File: config.mk
export PLATFORM = ihp-sg13g2
export DESIGN_NAME = alu_multicycle
export DESIGN_NICKNAME = d
export VERILOG_FILES = /design/src/rtl/alu_pkg.sv /design/src/rtl/alu_muldiv_iter.sv /design/src/rtl/alu_multicycle.sv
export SDC_FILE = /design/constraint.sdc
export NUM_CORES = 1
export LEC_CHECK = 0
export BUFFER_PORTS_ARGS = -buffer_cell sg13g2_buf_2
export CORE_MARGIN = 20
export CORE_UTILIZATION = 35
export CTS_CLUSTER_DIAMETER = 30
export DETAILED_ROUTE_END_ITERATION = 10
export GPL_TIMING_DRIVEN = 1
export PLACE_DENSITY_LB_ADDON = 0.12
export SETUP_SLACK_MARGIN = 0.2
export SLEW_MARGIN = 20
export SYNTH_ARGS = -nofsm -noshare
export SYNTH_HDL_FRONTEND = slang
export SYNTH_SLANG_ARGS = --single-unit
File: constraint.sdc
create_clock -name clk -period 3.7 [get_ports clk]
set_input_delay 0.555 -clock clk [delete_from_list [all_inputs] [get_ports clk]]
set_output_delay 0.555 -clock clk [all_outputs]
set_load 0.02 [all_outputs]
File: src/rtl/alu_pkg.sv
// Shared types for the multi-cycle ALU: opcode map, control states and the
// sub-opcode handed to the iterative multiply/divide unit.
package alu_pkg;

  localparam int DEFAULT_WIDTH = 32;

  typedef enum logic [4:0] {
    OP_ADD   = 5'h00,
    OP_AND   = 5'h01,
    OP_OR    = 5'h02,
    OP_SLL   = 5'h03,
    OP_SLTU  = 5'h04,
    OP_SRL   = 5'h05,
    OP_SUB   = 5'h06,
    OP_XOR   = 5'h07,
    OP_BEQ   = 5'h08,
    OP_BNE   = 5'h09,
    OP_BLTU  = 5'h0A,
    OP_BGEU  = 5'h0B,
    OP_SLT   = 5'h0C,
    OP_SRA   = 5'h0D,
    OP_BLT   = 5'h0E,
    OP_BGE   = 5'h0F,
    OP_MUL   = 5'h10,
    OP_MULHU = 5'h11,
    OP_DIVU  = 5'h12,
    OP_REMU  = 5'h13
  } op_e;

  typedef enum logic [1:0] {
    ST_IDLE,
    ST_ITER,
    ST_DONE
  } state_e;

  // Low two opcode bits of the 0x10-0x13 group select the iterative operation.
  typedef enum logic [1:0] {
    MD_MUL   = 2'd0,
    MD_MULHU = 2'd1,
    MD_DIVU  = 2'd2,
    MD_REMU  = 2'd3
  } md_op_e;

  function automatic logic is_iter_op(input logic [4:0] opcode);
    return opcode[4:2] == 3'b100;
  endfunction

endpackage

File: src/rtl/alu_muldiv_iter.sv
// Iterative unsigned multiply / divide: one shift-add or one restoring-subtract
// step per cycle, WIDTH steps per operation, sharing one hi/lo register pair.
module alu_muldiv_iter
  import alu_pkg::*;
#(
  parameter int WIDTH = DEFAULT_WIDTH
) (
  input  logic             clk,
  input  logic             rst_n,
  input  logic             start,
  input  md_op_e           op,
  input  logic [WIDTH-1:0] a,
  input  logic [WIDTH-1:0] b,
  output logic             done,
  output logic [WIDTH-1:0] res
);

  localparam int CW = $clog2(WIDTH);

  md_op_e           md_op;
  logic [WIDTH-1:0] hi, lo, opnd;
  logic [CW-1:0]    count;
  logic             running;

  logic [WIDTH-1:0] addend, hi_next, lo_next;
  logic [WIDTH:0]   sum, shifted;
  logic             ge, is_div;

  // Multiply: {hi,lo} is the product shifting right, lo starts as the multiplier.
  // Divide: hi is the partial remainder, lo shifts the dividend out and the
  // quotient in. A zero divisor always "fits", giving all-ones and rem = A.
  // NOTE: every variable in always_comb gets a default first, so no path leaves it unassigned and no latch is inferred.
  always_comb begin
    is_div  = (md_op == MD_DIVU) || (md_op == MD_REMU);
    addend  = lo[0] ? opnd : '0;
    sum     = {1'b0, hi} + {1'b0, addend};
    shifted = {hi, lo[WIDTH-1]};
    ge      = shifted >= {1'b0, opnd};
    hi_next = sum[WIDTH:1];
    lo_next = {sum[0], lo[WIDTH-1:1]};
    if (is_div) begin
      hi_next = ge ? WIDTH'(shifted - {1'b0, opnd}) : shifted[WIDTH-1:0];
      lo_next = {lo[WIDTH-2:0], ge};
    end
  end

  // done marks the cycle whose edge performs the final step; res is that step's outcome.
  assign done = running && (count == CW'(WIDTH - 1));
  assign res  = ((md_op == MD_MUL) || (md_op == MD_DIVU)) ? lo_next : hi_next;

  // NOTE: sequential state uses non-blocking assignments so every register samples pre-edge values.
  always_ff @(posedge clk or negedge rst_n) begin
    if (!rst_n) begin
      md_op   <= MD_MUL;
      hi      <= '0;
      lo      <= '0;
      opnd    <= '0;
      count   <= '0;
      running <= 1'b0;
    end else if (start) begin
      md_op   <= op;
      hi      <= '0;
      lo      <= a;
      opnd    <= b;
      count   <= '0;
      running <= 1'b1;
    end else if (running) begin
      hi    <= hi_next;
      lo    <= lo_next;
      count <= count + 1'b1;
      if (done) running <= 1'b0;
    end
  end

endmodule

File: src/rtl/alu_multicycle.sv
// Multi-cycle ALU: single-cycle logic/arith/compare ops plus iterative
// MUL/MULHU/DIVU/REMU behind a valid/ready handshake on both sides.
module alu_multicycle
  import alu_pkg::*;
#(
  parameter int WIDTH = DEFAULT_WIDTH,
  parameter int SHW   = $clog2(WIDTH)
) (
  input  logic             clk,
  input  logic             rst_n,
  input  logic             in_valid,
  output logic             in_ready,
  input  logic [WIDTH-1:0] a,
  input  logic [WIDTH-1:0] b,
  input  logic [4:0]       operation,
  output logic             out_valid,
  input  logic             out_ready,
  output logic [WIDTH-1:0] result,
  output logic             zero,
  output logic             busy
);

  state_e           state, state_next;
  logic             alive, accept, iter_op, md_start, md_done;
  logic [WIDTH-1:0] alu_res, md_res;
  logic [SHW-1:0]   shamt;

  assign shamt   = b[SHW-1:0];
  assign iter_op = is_iter_op(operation);
  assign accept  = in_valid && in_ready;

  // Branch opcodes return 0 when the branch is taken, so each is the inverted condition.
  always_comb begin
    alu_res = '0;
    case (operation)
      OP_ADD:  alu_res = a + b;
      OP_AND:  alu_res = a & b;
      OP_OR:   alu_res = a | b;
      OP_SLL:  alu_res = a << shamt;
      OP_SLTU: alu_res = WIDTH'(a < b);
      OP_SRL:  alu_res = a >> shamt;
      OP_SUB:  alu_res = a - b;
      OP_XOR:  alu_res = a ^ b;
      OP_BEQ:  alu_res = WIDTH'(a != b);
      OP_BNE:  alu_res = WIDTH'(a == b);
      OP_BLTU: alu_res = WIDTH'(a >= b);
      OP_BGEU: alu_res = WIDTH'(a < b);
      OP_SLT:  alu_res = WIDTH'($signed(a) < $signed(b));
      OP_SRA:  alu_res = $unsigned($signed(a) >>> shamt);
      OP_BLT:  alu_res = WIDTH'($signed(a) >= $signed(b));
      OP_BGE:  alu_res = WIDTH'($signed(a) < $signed(b));
      default: alu_res = '0;
    endcase
  end

  alu_muldiv_iter #(.WIDTH(WIDTH)) u_muldiv (
    .clk   (clk),
    .rst_n (rst_n),
    .start (md_start),
    .op    (md_op_e'(operation[1:0])),
    .a     (a),
    .b     (b),
    .done  (md_done),
    .res   (md_res)
  );

  always_comb begin
    state_next = state;
    md_start   = 1'b0;
    unique case (state)
      ST_IDLE: begin
        if (accept) begin
          if (iter_op) begin
            state_next = ST_ITER;
            md_start   = 1'b1;
          end else begin
            state_next = ST_DONE;
          end
        end
      end
      ST_ITER: if (md_done) state_next = ST_DONE;
      ST_DONE: if (out_ready) state_next = ST_IDLE;
      default: state_next = ST_IDLE;
    endcase
  end

  // alive keeps in_ready low while reset is held and raises it on the first edge after.
  always_ff @(posedge clk or negedge rst_n) begin
    if (!rst_n) begin
      state  <= ST_IDLE;
      alive  <= 1'b0;
      result <= '0;
    end else begin
      state <= state_next;
      alive <= 1'b1;
      if (accept && !iter_op) result <= alu_res;
      else if (state == ST_ITER && md_done) result <= md_res;
    end
  end

  assign in_ready  = alive && (state == ST_IDLE);
  assign out_valid = (state == ST_DONE);
  assign busy      = (state == ST_ITER);
  assign zero      = (result == '0);

endmodule

=== After elaboration in Yosys (flattened, before gate mapping) ===
Cells that the tools add are included.

* Add/sub/neg operators: 5
* Shift-type cells: 3
* Equality and inequality tests: 26
* Order comparisons: 5
* Bitwise operators: 3
* Multiplexer cells: 25
* Reduce and logical (&&, ||, !) cells: 17

{| class="wikitable"
|+ Operators by type and width
! operator !! number
|-
| case mux 32 bit (14 select lines) || 1
|-
| 2-to-1 mux 32 bit || 11
|-
| greater-or-equal comparator 32 bit || 2
|-
| less-than comparator 32 bit || 2
|-
| subtractor 32 bit || 2
|-
| equality test 5 x 4 -> 1 bit (second input constant) || 8
|-
| adder 32 x 32 -> 33 bit || 1
|-
| greater-or-equal comparator 33 x 32 -> 1 bit || 1
|-
| adder 32 bit || 1
|-
| AND 32 bit || 1
|-
| equality test 32 bit || 1
|-
| logical NOT 32 bit || 1
|-
| inequality test 32 bit || 1
|-
| bitwise OR 32 bit || 1
|-
| << shifter 32 x 5 -> 32 bit || 1
|-
| >> shifter 32 x 5 -> 32 bit || 1
|-
| >>> shifter 32 x 5 -> 32 bit || 1
|-
| XOR 32 bit || 1
|-
| equality test 5 x 3 -> 1 bit (second input constant) || 4
|-
| equality test 5 x 2 -> 1 bit (second input constant) || 2
|-
| 2-to-1 mux 5 bit || 2
|-
| 2-to-1 mux 2 bit || 4
|-
| equality test 2 bit (second input constant) || 3
|-
| 2-to-1 mux 1 bit || 6
|-
| 16 further kinds || 25
|}

* Output and inout bits: 36
* Flip-flop bits (word level): 139
* Input bits: 73

=== Longest topological paths before layout ===
Gate-level depths: netlist of run 1.

* Depth after elaboration: 6
* Depth in mapped cells: 20

=== Modules after synthesis ===
Synthesis of run 1 repeated with hierarchy kept, for this count alone.

* Cells, all modules: 3092
* Area total of the unflattened synthesis: 36004.1 um^2

{| class="wikitable"
|+ Modules (own cells, without submodules)
! module !! seq. area each (um^2) !! times used !! cells each !! area each (um^2)
|-
| alu_multicycle || 1714.6 || 1 || 1705 || 18377.9
|-
| alu_muldiv_iter || 5094.8 || 1 || 1387 || 17626.3
|}

=== Worst setup path after synthesis of run 1 ===
OpenSTA, ideal clock, no wires.

* Kind: in2reg
* Start point: input b[0]
* End point: register result[28]
* Stages: 18
* Arrival time: 2.608 ns
* Path slack: 0.971 ns
* Data required time: 3.579 ns
* Library setup time: 0.121 ns
* Cells stage by stage: buf_4 -> nor2b_1 -> nand2_1 -> a22oi_1 -> nor4_2 -> or2_1 -> buf_2 -> a21o_1 -> buf_2 -> a221oi_1 -> buf_4 -> a221oi_1 -> nor3_2 -> mux2_1 -> nor4_1 -> a21o_1 -> a21oi_1 -> or3_1

* Word-level cells in the longest chain between the ends: 3
* Elaborated cells on any way between the ends: 7
* Classes of those cells: add/sub (2); shift (3); mux (2)

{| class="wikitable"
|+ RTL lines
! item !! line !! source
|-
| from (decl) || alu_multicycle.sv:14 || <nowiki>input logic [WIDTH-1:0] b,</nowiki>
|-
| adder 32 bit, or another cell as far along || alu_multicycle.sv:36 || <nowiki>OP_ADD: alu_res = a + b;</nowiki>
|-
| case mux 32 bit (14 select lines) * || alu_multicycle.sv:35 || <nowiki>case (operation)</nowiki>
|-
| 2-to-1 mux 32 bit * || alu_multicycle.sv:96 || <nowiki>if (accept && !iter_op) result <= alu_res;</nowiki>
|-
| to (signal assigned) || alu_multicycle.sv:96 ||
|-
| to (signal assigned) || alu_multicycle.sv:97 || <nowiki>else if (state == ST_ITER && md_done) result <= md_res;</nowiki>
|-
| to (decl) || alu_multicycle.sv:18 || <nowiki>output logic [WIDTH-1:0] result,</nowiki>
|}

Mark *: on every way between the ends. The rest lies on a longest branch, timed or not.
A chain may end at the register's enable or synchronous reset.

=== Worst setup path after layout of run 1 ===
* Start point: register u_muldiv.lo[31]
* End point: register result[26]

* Word-level cells in the longest chain between the ends: 6
* Elaborated cells on any way between the ends: 7
* Classes of those cells: add/sub (1); order compare (1); mux (5)

{| class="wikitable"
|+ RTL lines
! item !! line !! source
|-
| from (decl) || alu_muldiv_iter.sv:21 || <nowiki>logic [WIDTH-1:0] hi, lo, opnd;</nowiki>
|-
| from (signal assigned) || alu_muldiv_iter.sv:69 || <nowiki>lo <= lo_next;</nowiki>
|-
| subtractor 32 bit / greater-or-equal comparator 33 x 32 -> 1 bit (equally long branches) || alu_muldiv_iter.sv:42, alu_muldiv_iter.sv:38 ||
|-
| 2-to-1 mux 32 bit * || alu_muldiv_iter.sv:42 || <nowiki>hi_next = ge ? WIDTH'(shifted - {1'b0, opnd}) : shifted[WIDTH-1:0];</nowiki>
|-
| 2-to-1 mux 32 bit * || alu_muldiv_iter.sv:41 || <nowiki>if (is_div) begin</nowiki>
|-
| 2-to-1 mux 32 bit * || alu_muldiv_iter.sv:49 || <nowiki>assign res = ((md_op == MD_MUL) || (md_op == MD_DIVU)) ? lo_next : hi_next;</nowiki>
|-
| 2-to-1 mux 32 bit * || alu_multicycle.sv:97 ||
|-
| 2-to-1 mux 32 bit * || alu_multicycle.sv:96 ||
|}

Mark *: on every way between the ends. The rest lies on a longest branch, timed or not. The select of a mux whose other input is x is not followed.

==> results of run 1 <==
==> layout make-up <==
cell class | count | area [um2]
multi-input cells | 2597 | 26000
clock inverters | 11 | 59.9
inverters | 124 | 680
repair buffers | 454 | 3560
tie cells | 1 | 7.26
clock buffers | 49 | 2220
fillers | 7098 | 64900
flip-flops and latches | 139 | 6810
==> stage by stage <==
| stage | std cells | instance area [um2] | hold slack [ns] |
|---|---|---|---|
| after floorplan | 3249 | 36900 | 0.246 |
| after global placement | 3314 | 37100 | 0.258 |
| after detailed placement | 3314 | 37100 | 0.269 |
| after CTS | 3374 | 39300 | 0.268 |
| after global routing | 3375 | 39300 | 0.289 |
| final | 3375 | 39300 | 0.270 |
==> cells in the mapped netlist, types with 10 or more instances <==
cell	instances
and3_1	26
or3_1	19
xnor2_1	125
o21ai_1	406
buf_1	272
or4_1	10
nand3_1	110
and2_1	68
buf_4	30
a221oi_1	85
nor2_1	343
buf_8	15
nand2b_1	80
or2_1	30
a21o_1	65
buf_2	71
nor4_1	52
inv_1	121
a21oi_1	316
xor2_1	43
nor2b_1	55
nor3_1	89
nand3b_1	14
mux2_1	136
dfrbpq_1	139
a22oi_1	80
nand2_1	380
nand4_1	33
==> flip-flops by register name, indices dropped and copies added, names as in the netlist <==
| register | count |
|---|---|
| u_muldiv.count | 5 |
| u_muldiv.running | 1 |
| u_muldiv.lo | 32 |
| state | 2 |
| alive | 1 |
| u_muldiv.hi | 32 |
| result | 32 |
| u_muldiv.md_op | 2 |
| u_muldiv.opnd | 32 |
==> logic make-up after synthesis <==
logic type	Yosys count
AO/OA/AOI/OAI	959
XOR/XNOR	168
buffers and inverters	512
flip-flops	139
multiplexers	142
other	1
AND/OR/NAND/NOR	1328
==> per-layer routing <==
layer   part of all wire, %  global-route usage [%]  wire [um]
Metal4                  6.5                   0.589       7940
Metal2                   49                    28.7      59600
Metal5                0.020                       0         24
Metal3                   45                    18.8      54700
==> power by group through the flow <==
stage / Clock (mW) / Combinational [mW] / Sequential [mW]
floorplan: 0 / 4.98 / 3.11
global placement: 0 / 6.17 / 3.41
detailed placement: 0 / 6.22 / 3.42
CTS: 2.62 / 6.26 / 3.41
global route: 2.70 / 6.97 / 3.48
finish: 2.62 / 6.32 / 3.41
==> final timing paths <==
check | from | endpoint | slack (ns) | cells past startpoint
setup / recovery | u_muldiv.lo[31] | result[26] | 0.46 | 16
hold / removal | state[1] | state[0] | 0.27 | 1
setup reg to reg | u_muldiv.lo[31] | result[26] | 0.46 | 16
hold reg to reg | state[1] | state[0] | 0.27 | 1
max in group asynchronous | rst_n | u_muldiv.hi[17] | 2.35 | 4
min in group asynchronous | rst_n | result[3] | 0.49 | 1
==> timing repair <==
item                       in CTS  in global routing
setup buffers                   0                  1
setup endpoints to repair       0                 30
hold buffers                    0                  0
resized for setup               0                  0
==> results.md, run 1 <==
Power:
- In this run the static leakage power is 4180 nW.
- Internal power comes to 7.29 mW.
- Of the total power, the share spent switching nets is 41.0%.
- The switching power total is 5.06 mW.
- Per report_power, the clock group accounts for 21.2% of the total.
- The design draws 12.4 mW.
- The power per cell area is 314 nW/um2.
- The share of total power dissipated in sequential elements is 27.6%.
- The peak supply drop is 11.9 mV.
- The relative contribution of combinational cells to total power is 51.2%.

STA:
- The number of hold-slack violations in the final timing report came to 0.
- The max-fanout violation count is 1.
- The number of pins exceeding their max-slew limit in the final report is 0.
- Setup violations remaining at the end of the flow were counted as 0.
- The period utilization is 87.4%.
- The slew at the pin with the worst max-slew slack is 0.712 ns.
- Headroom to the max-slew limit came out at 71.6%.
- Setup repair after global routing left no endpoint under its margin.
- The worst-case clock skew is 0.0145 ns.
- The clock period minus final worst setup slack is 3.24 ns.
- Based on the critical path, the design can be clocked at up to 309 MHz.
- Setup total negative slack on the finished layout was measured at 0 ns.
- Once routing completed, OpenROAD measured the worst setup slack at 0.465 ns.

Floorplanning:
- The area of the die is 133,000 um2.
- In this run the core area contains 85 standard-cell rows.
- The vertical die dimension is 365 um.
- The number of tap instances is 0.
- The I/O pin count is 109.
- For this configuration, the core starts out at a cell density of 35.4%.
- In this run the horizontal extent of the chip is 365 um.
- After floorplanning, the core was sized to cover 104,000 um2.

Detailed routing:
- The final route contains 23.9k vias.
- The post-detailed-route wirelength per cell is 36.2 um.
- Dividing the detail-routed via count by the number of cells gives 7.09.
- The post-detailed-routing wire length is 122,000 um.
- After detailed routing, the number of remaining DRC violations is 0.
- The number of search-and-repair iterations in the first detailed-routing pass is 5.
- The first routing iteration left 1,791 violations.
- Once detail routing completed, the nets flagged for antenna violations numbered 0.

Synth:
- The dominant combinational cell family by area after synthesis is simple AND/OR/NAND/NOR gates.
- The synthesized netlist occupies a cell area of 36,900 um2.
- The post-synthesis cell type count is 40.
- Summed over all instances, the cell type with the most area after synthesis is dfrbpq_1.
- The mean cell area of the mapped netlist is 11.4 um2.
- The share of the Yosys chip area taken by registers is 18.5%.
- The number of instances in the synthesized netlist is 3,249.
- The area fraction in and, or, nand and nor cells after synthesis is 30.6%.
- For this run, the leading register cell type out of synthesis is dfrbpq_1.
- By area the synthesized netlist is led by dfrbpq_1 18%, o21ai_1 10%, a21oi_1 7.8%.
- Summing the areas of all xor and xnor instances in the mapped netlist gives 6.61% of the synthesized area.
- For this run, the number of Yosys warnings is 1.
- Multiplexer cells account for 7.31% of the synthesized area.
- Summed over its instances, the top area cell type makes up 18.5% of the synthesized netlist area.
- The synthesized flop and latch total is 139.
- Summing the areas of all compound-gate instances in the mapped netlist gives 26.0% of the synthesized area.
- Synthesis produced a netlist with a net count of 3,322.

Clock network:
- The number of H-tree branching levels is 5.
- For the worst-skew pair, the clock arrives at the later sink with an insertion delay of 0.30 ns.
- The TritonCTS clock tree is done.
- The total CTS buffers is 49.
- The clock transition at the registers of the reported paths is 0.02 ns.
- The number of clock sinks seen by CTS is 139.
- The tree is rooted in a buf_16.
- The worst-case clock buffer depth is 3.

Setup path:
- Walking the worst path, the cells encountered are nand2b_1, buf_1, nand2_1, nand3_1, a21o_2, a221oi_1, or3_1, a21o_2, a221oi_1, nor4_2, buf_4, or2_2, nor2_1, xnor2_1, mux4_1, a221oi_1.
- STA puts the critical path data arrival time at 3.37 ns.
- The biggest cell delay along the critical path is 0.32 ns.
- The peak fanout along the critical path is 8.
- Among cell families on the critical path, the largest total delay comes from simple AND/OR/NAND/NOR gates.
- The worst setup path is launched from a flip-flop.
- STA classifies the critical path endpoint as a flip-flop.
- The most numerous cell type found on the critical path is a221oi_1.
- The startpoint-to-endpoint class of the critical path is flip-flop to flip-flop.
- For the worst setup path, the data required time is 3.84 ns.
- Among all stages on the critical path, the largest delay is contributed by a221oi_1.
- Together, buffers and inverters on the worst path number 2.

Final layout:
- The number of antenna repair diodes is 0.
- The layout cell share with drive strength beyond 1 is 5.78%.
- The most common cell after layout, fill and taps aside is o21ai_1.
- The synthesis-to-finish area growth is 6.61%.
- The library cells used most frequently in the layout, excluding fill and tap cells, are 406 x o21ai_1, 380 x nand2_1, 343 x nor2_1, 333 x buf_1, 316 x a21oi_1.
- Once layout is complete, the utilization of the core stands at 37.7%.
- The final-stage net count is 3,439.

Outcome:
- The flow ran to the end, but the final reports show violations.
- The final reports fail on fanout limit.

GRT:
- The via count of the first global-routing pass is 23.5k.
- The remaining global-route overflow is 0.
- The all-layer global routing usage is 11.8%.
- The first global-routing pass estimated 179,000 um of wire.
- The initial antenna violation count is 0.
- The maximum number of pins on one net before global-route repair is 17.

Place:
- Prior to clock tree synthesis, the placed netlist has a worst setup slack of 0.277 ns.
- The weighted congestion at the end of routability-driven global placement is 0.508.
- Buffers placed on the I/O ports in this run total 108.
- The final HPWL from detailed placement is 104,000 um.

Min path:
- The path class of the tightest hold or removal check is flip-flop to flip-flop.

Run:
- Max-cap violations in this run came to 0.
No activity file was read; power rests on OpenSTA's default activity.
==> run 2, diff against run 1 <==
Settings changed: ABC_AREA set to 1, RECOVER_POWER set to 100.
==> run 2 against run 1 <==
- the flow finishes with violations (fanout limit, setup timing)
- power shrank 13%
- synthesized cell count shrank 5.6%
- die area is 12% lower
- clock skew is 0.0024 ns higher
- final area shrank 6.3%
- combinational power down 21%
- largest power group unchanged
==> results.md, run 2 <==
Detailed routing:
- The post-detailed-routing wire length is 111,000 um (-9.1%).
- The detail-routed via count per cell came to 6.46 (-8.9%).
- The number of violations reported at the end of detailed-routing iteration 0 is 1,696 (-5.3%).
- The number of vias in the routed layout is 22.5k (-6.0%).
- The final routed DRC violation total is 0 (unchanged).
- The remaining number of nets flagged by the antenna check after routing was 0 (unchanged).
- The post-detailed-route wirelength per cell was 31.9 um (-12%).
- The number of search-and-repair iterations in the first detailed-routing pass is 5 (unchanged).

Power:
- The cell-internal power is 6.66 mW (-8.6%).
- The leakage power summed over all cells was 3380 nW (-19%).
- The switching power total came to 4.09 mW (-19%).
- The relative contribution of combinational cells to total power is 46.5% (-4.7 points).
- The sum of internal, switching and leakage power is 10.8 mW (-13%).
- The power per cell area is 292 nW/um2 (-7.0%).
- The switching power share of the total was 38.0% (-2.9 points).
- The peak supply drop is 5.49 mV (-54%).
- The share of total power in sequential cells was 29.1% (+1.5 points).
- The part of the total power dissipated in the clock network was 24.4% (+3.2 points).

Synth:
- The library cell occupying the most area in the post-synthesis netlist is dfrbpq_1.
- Ranked by instance count, the synthesized netlist is headed by 630 x nand2_1, 365 x nor2_1, 336 x inv_1.
- The post-synth net total came to 3,140 (-5.5%).
- The synthesized flop and latch total came to 139 (unchanged).
- The number of warnings reported in the yosys synthesis log was 1 (unchanged).
- The area share of the leading cell type in the synthesized netlist is 21.4% (+3.0 points).
- The post-synthesis cell type count was 37 (-7.5%).
- The cell area after technology mapping is 31,800 um2 (-14%).
- The sequential fraction of the synthesis area came to 21.4% (+3.0 points).
- The dominant synthesized flop cell is dfrbpq_1.
- By area the synthesized netlist is led by dfrbpq_1 21%, nand2_1 14%, o21ai_1 9.4%.
- The most common cell in the synthesized netlist is nand2_1.
- The mean cell area of the mapped netlist is 10.4 um2 (-8.8%).
- The number of instances in the synthesized netlist came to 3,067 (-5.6%).

Floorplanning:
- The number of tap instances was 0 (unchanged).
- The die boundary width is 341 um (-6.4%).
- The area of the die came to 116,000 um2 (-12%).
- The site row count is 78 (-8.2%).
- The I/O pin count is 109 (unchanged).
- The effective utilization at floorplan is 35.8% (+0.40 points).
- The vertical die dimension was 341 um (-6.4%).
- The total core area was 88,700 um2 (-15%).

STA:
- The number of hold-slack violations in the final timing report is 0 (unchanged).
- The remaining max-slew budget at the tightest pin is 70.7% (-0.85 points).
- The summed negative setup slack over all endpoints was -0.692 ns (-0.692 ns).
- The count of endpoints failing setup in the final report is 4 (+4).
- The slew at the pin with the worst max-slew slack is 0.734 ns (+0.0214 ns).
- The worst-case clock skew came to 0.0169 ns (+0.00238 ns).
- Setup repair after global routing could not meet its margin everywhere.
- The max-fanout violation count is 1 (unchanged).
- The number of pins exceeding their max-slew limit in the final report is 0 (unchanged).
- The final critical-path setup slack is -0.206 ns (-0.671 ns).
- The timing-limited maximum frequency is 256 MHz (-17%).
- The clock period minus final worst setup slack is 3.91 ns (+0.671 ns).
- The period utilization came to 106% (+18 points).

Final layout:
- The final instance area is 36,900 um2 (-6.3%).
- The layout cell share with drive strength beyond 1 is 10.0% (+4.2 points).
- The library cell used most frequently in the layout, excluding fill and tap cells, is nand2_1.
- The synthesis-to-finish area growth is 16.1%.
- The final-stage net count came to 3,546 (+3.1%).
- The total of fill cells in the finished design was 5,984 (-16%).
- The number of antenna repair diodes came to 0 (unchanged).
- Leaving out fill and tap cells, the most frequent cells in the layout are 601 x nand2_1, 455 x buf_1, 361 x nor2_1, 345 x inv_1, 328 x o21ai_1.

Clock network:
- The number of H-tree branching levels is 5 (unchanged).
- The quantity of hold-fixing buffers added after cts is 0 (unchanged).
- The clock latency reported for the late side of the worst-skew pair is 0.31 ns (about the same).
- TritonCTS built the clock tree.
- The root buffer cell chosen for the clock tree is buf_16.
- The number of clock sinks seen by CTS is 139 (unchanged).
- The clock transition at the registers of the reported paths is 0.02 ns (about the same).
- The worst-case clock buffer depth is 3 (unchanged).
- The total CTS buffers is 49 (unchanged).

Place:
- The final HPWL from detailed placement is 92,000 um (-11%).
- The weighted congestion at the end of routability-driven global placement is 0.535 (+5.3%).
- The cell area after placement is 32,800 um2 (-12%).
- The worst-case setup slack after placement is 0.0258 ns (-0.252 ns).
- The number of buffer cells added on primary ports is 108 (unchanged).

Setup path:
- The worst-path cell with the longest stage delay is dfrbpq_1.
- The arrival time reported for the critical path endpoint is 4.09 ns (+0.72 ns).
- The data required time of the worst path was 3.88 ns (+0.04 ns).
- The startpoint-to-endpoint class of the critical path is flip-flop to flip-flop.
- The peak fanout along the critical path is 2 (-6).
- Counting stages on the worst path, the most repeated cell is buf_1.
- The critical path startpoint category is a flip-flop.
- The endpoint class of the critical path is a flip-flop.
- The biggest cell delay along the critical path came to 0.18 ns (-0.14 ns).

Outcome:
- The flow ran to the end, but the final reports show violations.
- The final reports fail on fanout limit, setup timing.

GRT:
- The remaining global-route overflow was 0 (unchanged).
- The initial antenna violation count is 0 (unchanged).
- The wire length of the first global-routing pass was 160,000 um (-10%).
- The via count of the first global-routing pass is 21.1k (-10%).
- The all-layer global routing usage is 12.1% (+0.32 points).
- The maximum number of pins on one net before global-route repair is 17 (unchanged).

Min path:
- The worst hold-check path type is flip-flop to flip-flop.

Run:
- The number of maximum-capacitance constraint violations is 0 (unchanged).
==> run 2: cell count changes after synthesis, sizes merged, moves of 78 or more <==
| cell | change |
|---|---|
| mux2 | -104 |
| xnor2 | -99 |
| nand2 | +327 |
| buf | -169 |
| o21ai | -78 |
| inv | +231 |
==> run 2: cell type report <==
class                      instances  area [um2]  area share, %
tie                                1        7.26         0.0197
clock inverter                    11        59.9          0.162
clock buffer                      49        2220           6.03
inverter                         355        2010           5.46
multi-input combinational       2353       21000           57.0
timing repair buffer             574        4740           12.9
sequential                       139        6820           18.5
==> run 2: stage by stage <==
| step | util (%) | hold WS, ns | cells |
|---|---|---|---|
| 6_report | 41.5 | 0.299 | 3482 |
| 5_1_grt | 41.5 | 0.299 | 3482 |
| 4_1_cts | 40.5 | 0.295 | 3426 |
| 3_5_place_dp | 36.9 | 0.289 | 3252 |
| 3_3_place_gp | 36.9 | 0.280 | 3252 |
| 2_1_floorplan | - | 0.267 | 3067 |
==> run 2: worst max-delay path: cells and delay by family (launching register included) <==
family / cells / cell delay, ns
xor gates and xnor gates: 1 / 0.14
AOI/OAI and AO/OA: 2 / 0.13
DFF: 1 / 0.18
and+or+nand+nor: 12 / 0.91
buffers and inverters: 34 / 2.43
==> run 2: metal layers <==
| metal | track usage [%] | wire (um) | up-vias | share of wire [%] |
|---|---|---|---|---|
| Metal5 | 0 | 80 | - | 0.072 |
| Metal2 | 29.3 | 53200 | 10500 | 48 |
| Metal4 | 0.987 | 8970 | 20 | 8.1 |
| Metal1 | - | - | 10900 | - |
| Metal3 | 19.2 | 48800 | 1045 | 44 |
==> run 2: power groups by stage <==
stage / clock (mW) / combinational, mW / sequential, mW
after floorplan: 0 / 3.25 / 3.04
after global placement: 0 / 4.26 / 3.13
after detailed placement: 0 / 4.29 / 3.13
after CTS: 2.64 / 4.46 / 3.12
after global routing: 2.72 / 5.52 / 3.18
final: 2.63 / 5.00 / 3.13
==> run 2: final timing paths <==
| path | start | to | slack (ns) | cells past startpoint |
|---|---|---|---|---|
| worst max-delay path | u_muldiv.hi[1] | result[7] | -0.21 | 49 |
| worst min-delay path | u_muldiv.hi[27] | u_muldiv.hi[27] | 0.30 | 2 |
| worst max register to register | u_muldiv.hi[1] | result[7] | -0.21 | 49 |
| worst min register to register | u_muldiv.hi[27] | u_muldiv.hi[27] | 0.30 | 2 |
| max in group asynchronous | rst_n | result[4] | 2.10 | 5 |
| min in group asynchronous | rst_n | result[30] | 0.62 | 1 |
==> run 2: cells by family (layout without fill, tap and decap cells) <==
kind of cell / Yosys count / count (layout) / share of synthesized area, %
other cells: 1 / 1 / 0.0229
compound gates: 760 / 760 / 22.8
mux: 32 / 32 / 1.83
xor+xnor: 37 / 37 / 1.69
flops: 139 / 139 / 21.4
simple gates: 1524 / 1524 / 39.0
buf+inv: 574 / 989 / 13.2
==> run 2: timing repair <==
| action | 4_1_cts | 5_1_grt |
|---|---|---|
| resized for setup | 21 | 107 |
| pin swaps | 12 | 39 |
| cloned | 0 | 0 |
| setup endpoints to repair | 37 | 65 |
| setup buffers | 114 | 56 |
==> run 3, diff against run 2 <==
Settings changed: PLACE_DENSITY set to 0.54, PLACE_DENSITY_LB_ADDON 0.12 to unset.
==> run 3 against run 2 <==
- the run still ends with fanout limit, setup timing unresolved
- count of clock-buffer cells in the layout did not move
- cell count fell by 1.1%
- clock skew fell by 0.013 ns
- critical endpoint is now result[9]
- highest routed layer unchanged
==> results.md, run 3 (synthesized netlist as in run 2, its figures left out) <==
Clock network:
- The worst-case clock buffer depth is 3 (unchanged).
- The clock latency reported for the late side of the worst-skew pair was 0.30 ns (about the same).
- The quantity of hold-fixing buffers added after cts came to 0 (unchanged).
- The clock transition at the registers of the reported paths is 0.02 ns (about the same).
- The number of H-tree branching levels came to 5 (unchanged).
- The number of clock sinks seen by CTS is 139 (unchanged).
- TritonCTS built the clock tree.
- The total CTS buffers came to 49 (unchanged).
- The clock tree root buffer cell is buf_16.

Place:
- The final HPWL from detailed placement was 88,100 um (-4.2%).
- The worst-case setup slack after placement is -0.00138 ns (-0.0272 ns).
- The weighted congestion at the end of routability-driven global placement is 0.537 (+0.26%).
- The number of buffer cells added on primary ports is 108 (unchanged).

Detailed routing:
- The detail-routed via count per cell came to 6.55 (+1.4%).
- The number of violations reported at the end of detailed-routing iteration 0 came to 1,737 (+2.4%).
- The remaining number of nets flagged by the antenna check after routing was 0 (unchanged).
- The final routed DRC violation total is 0 (unchanged).
- The post-detailed-route wirelength per cell is 31.2 um (-2.1%).
- The number of vias in the routed layout is 22.6k (+0.29%).
- The number of search-and-repair iterations in the first detailed-routing pass came to 5 (unchanged).
- The post-detailed-routing wire length came to 108,000 um (-3.2%).

Setup path:
- The data required time of the worst path came to 3.87 ns (about the same).
- The worst-case register-to-register setup slack is -0.04 ns (+0.16 ns).
- The worst reg-to-reg path cell count is 47 (-4.1%).
- The peak fanout along the critical path is 3 (+1).
- The startpoint-to-endpoint class of the critical path is flip-flop to flip-flop.
- The worst setup path is captured at a flip-flop.
- The worst-path cell with the longest stage delay is dfrbpq_2.
- The critical path startpoint category is a flip-flop.
- The biggest cell delay along the critical path is 0.19 ns (about the same).
- The most repeated library cell on the critical path is buf_1.
- The arrival time reported for the critical path endpoint came to 3.92 ns (-0.17 ns).

Floorplanning:
- The site row count was 78 (unchanged).
- The die boundary width came to 341 um (unchanged).
- The total core area was 88,700 um2 (unchanged).
- The area of the die is 116,000 um2 (unchanged).
- The effective utilization at floorplan is 35.8% (unchanged).
- The vertical die dimension is 341 um (unchanged).
- The number of tap instances is 0 (unchanged).
- The I/O pin count came to 109 (unchanged).

STA:
- The period utilization came to 101% (-4.5 points).
- The summed negative setup slack over all endpoints was -0.0493 ns (+0.642 ns).
- The number of hold-slack violations in the final timing report came to 0 (unchanged).
- The number of pins exceeding their max-slew limit in the final report came to 0 (unchanged).
- Setup repair after global routing could not meet its margin everywhere.
- The max-fanout violation count is 1 (unchanged).
- The timing-limited maximum frequency is 267 MHz (+4.4%).
- The slew at the pin with the worst max-slew slack is 0.715 ns (-0.0189 ns).
- The remaining max-slew budget at the tightest pin is 71.5% (+0.76 points).
- The worst-case clock skew was 0.00413 ns (-0.0128 ns).
- The count of endpoints failing setup in the final report came to 2 (-2).
- The final critical-path setup slack was -0.0415 ns (+0.165 ns).
- The clock period minus final worst setup slack is 3.74 ns (-0.165 ns).

Outcome:
- The checks that failed: fanout limit, setup timing.
- The flow ran to the end, but the final reports show violations.

Final layout:
- The layout cell share with drive strength beyond 1 came to 10.2% (+0.20 points).
- The total of fill cells in the finished design was 5,941 (-0.72%).
- The number of antenna repair diodes came to 0 (unchanged).
- In the layout the commonest cells are 578 x nand2_1, 432 x buf_1, 364 x nor2_1, 345 x inv_1, 328 x o21ai_1.
- The synthesis-to-finish area growth was 16.0% (about the same).
- The most common cell after layout, fill and taps aside is nand2_1.
- The final-stage net count came to 3,507 (-1.1%).

GRT:
- The maximum number of pins on one net before global-route repair is 17 (unchanged).
- The remaining global-route overflow is 0 (unchanged).
- The all-layer global routing usage is 11.5% (-0.61 points).
- The initial antenna violation count was 0 (unchanged).
- The wire length of the first global-routing pass is 154,000 um (-4.0%).
- The via count of the first global-routing pass is 20.8k (-1.1%).

Power:
- The sum of internal, switching and leakage power is 11.0 mW (+2.4%).
- The leakage power summed over all cells is 3390 nW (+0.34%).
- The power per cell area is 299 nW/um2 (+2.4%).
- The peak supply drop came to 5.56 mV (+1.2%).

Run:
- The number of maximum-capacitance constraint violations is 0 (unchanged).

Min path:
- The worst hold path belongs to the class flip-flop to flip-flop.
- The hold-critical path depth came to 2 (unchanged).
==> run 3: where the power goes <==
part / switching (mW) / internal (mW)
clock network: 0.707 / 1.92
registers: 0.311 / 2.83
logic: 3.12 / 2.12
total: 4.14 / 6.88
==> run 3: worst max-delay path: cells and delay by family (launching register included) <==
kind / cells / cell delay [ns]
buffers and inverters: 30 / 2.16
AND/OR/NAND/NOR: 14 / 1.03
AO/OA/AOI/OAI: 2 / 0.15
XOR/XNOR: 1 / 0.10
flip-flops: 1 / 0.19
==> run 3: timing repair <==
action / 4_1_cts / 5_1_grt
resized for setup: 19 / 126
setup buffers: 9 / 147
pin swaps: 6 / 53
setup endpoints to repair: 53 / 65
==> run 3: final cells by class <==
cell class,instances,area (um2),share of cell area [%]
repair buffers,535,4680,12.7
multi-input cells,2353,21000,57.1
tie cells,1,7.26,0.0197
inverters,355,2020,5.47
clock buffers,49,2220,6.03
clock inverters,11,59.9,0.162
flip-flops and latches,139,6820,18.5
==> run 3: metal layers <==
layer | up-vias | routed length [um] | track usage (%)
Metal2 | 10500 | 50800 | 27.6
Metal5 | - | 178 | 0
Metal3 | 1138 | 47900 | 18.7
Metal4 | 26 | 8700 | 0.584
Metal1 | 10900 | - | -
==> run 3: final timing paths <==
kind                             startpoint                 to
max                        u_muldiv.opnd[2]          result[9]
min                         u_muldiv.hi[27]    u_muldiv.hi[27]
max reg2reg                u_muldiv.opnd[2]          result[9]
min reg2reg                 u_muldiv.hi[27]    u_muldiv.hi[27]
max in group asynchronous             rst_n  u_muldiv.opnd[31]
min in group asynchronous             rst_n           state[0]
==> run 3: metrics by stage <==
| step | cells | util [%] | hold WS [ns] | cell area, um2 |
|---|---|---|---|---|
| detailed placement | 3227 | 36.7 | 0.283 | 32500 |
| global route | 3443 | 41.5 | 0.315 | 36900 |
| global placement | 3227 | 36.7 | 0.279 | 32500 |
| CTS | 3296 | 39.4 | 0.290 | 35000 |
| floorplan | 3067 | - | 0.267 | 31800 |
| finish | 3443 | 41.5 | 0.295 | 36900 |
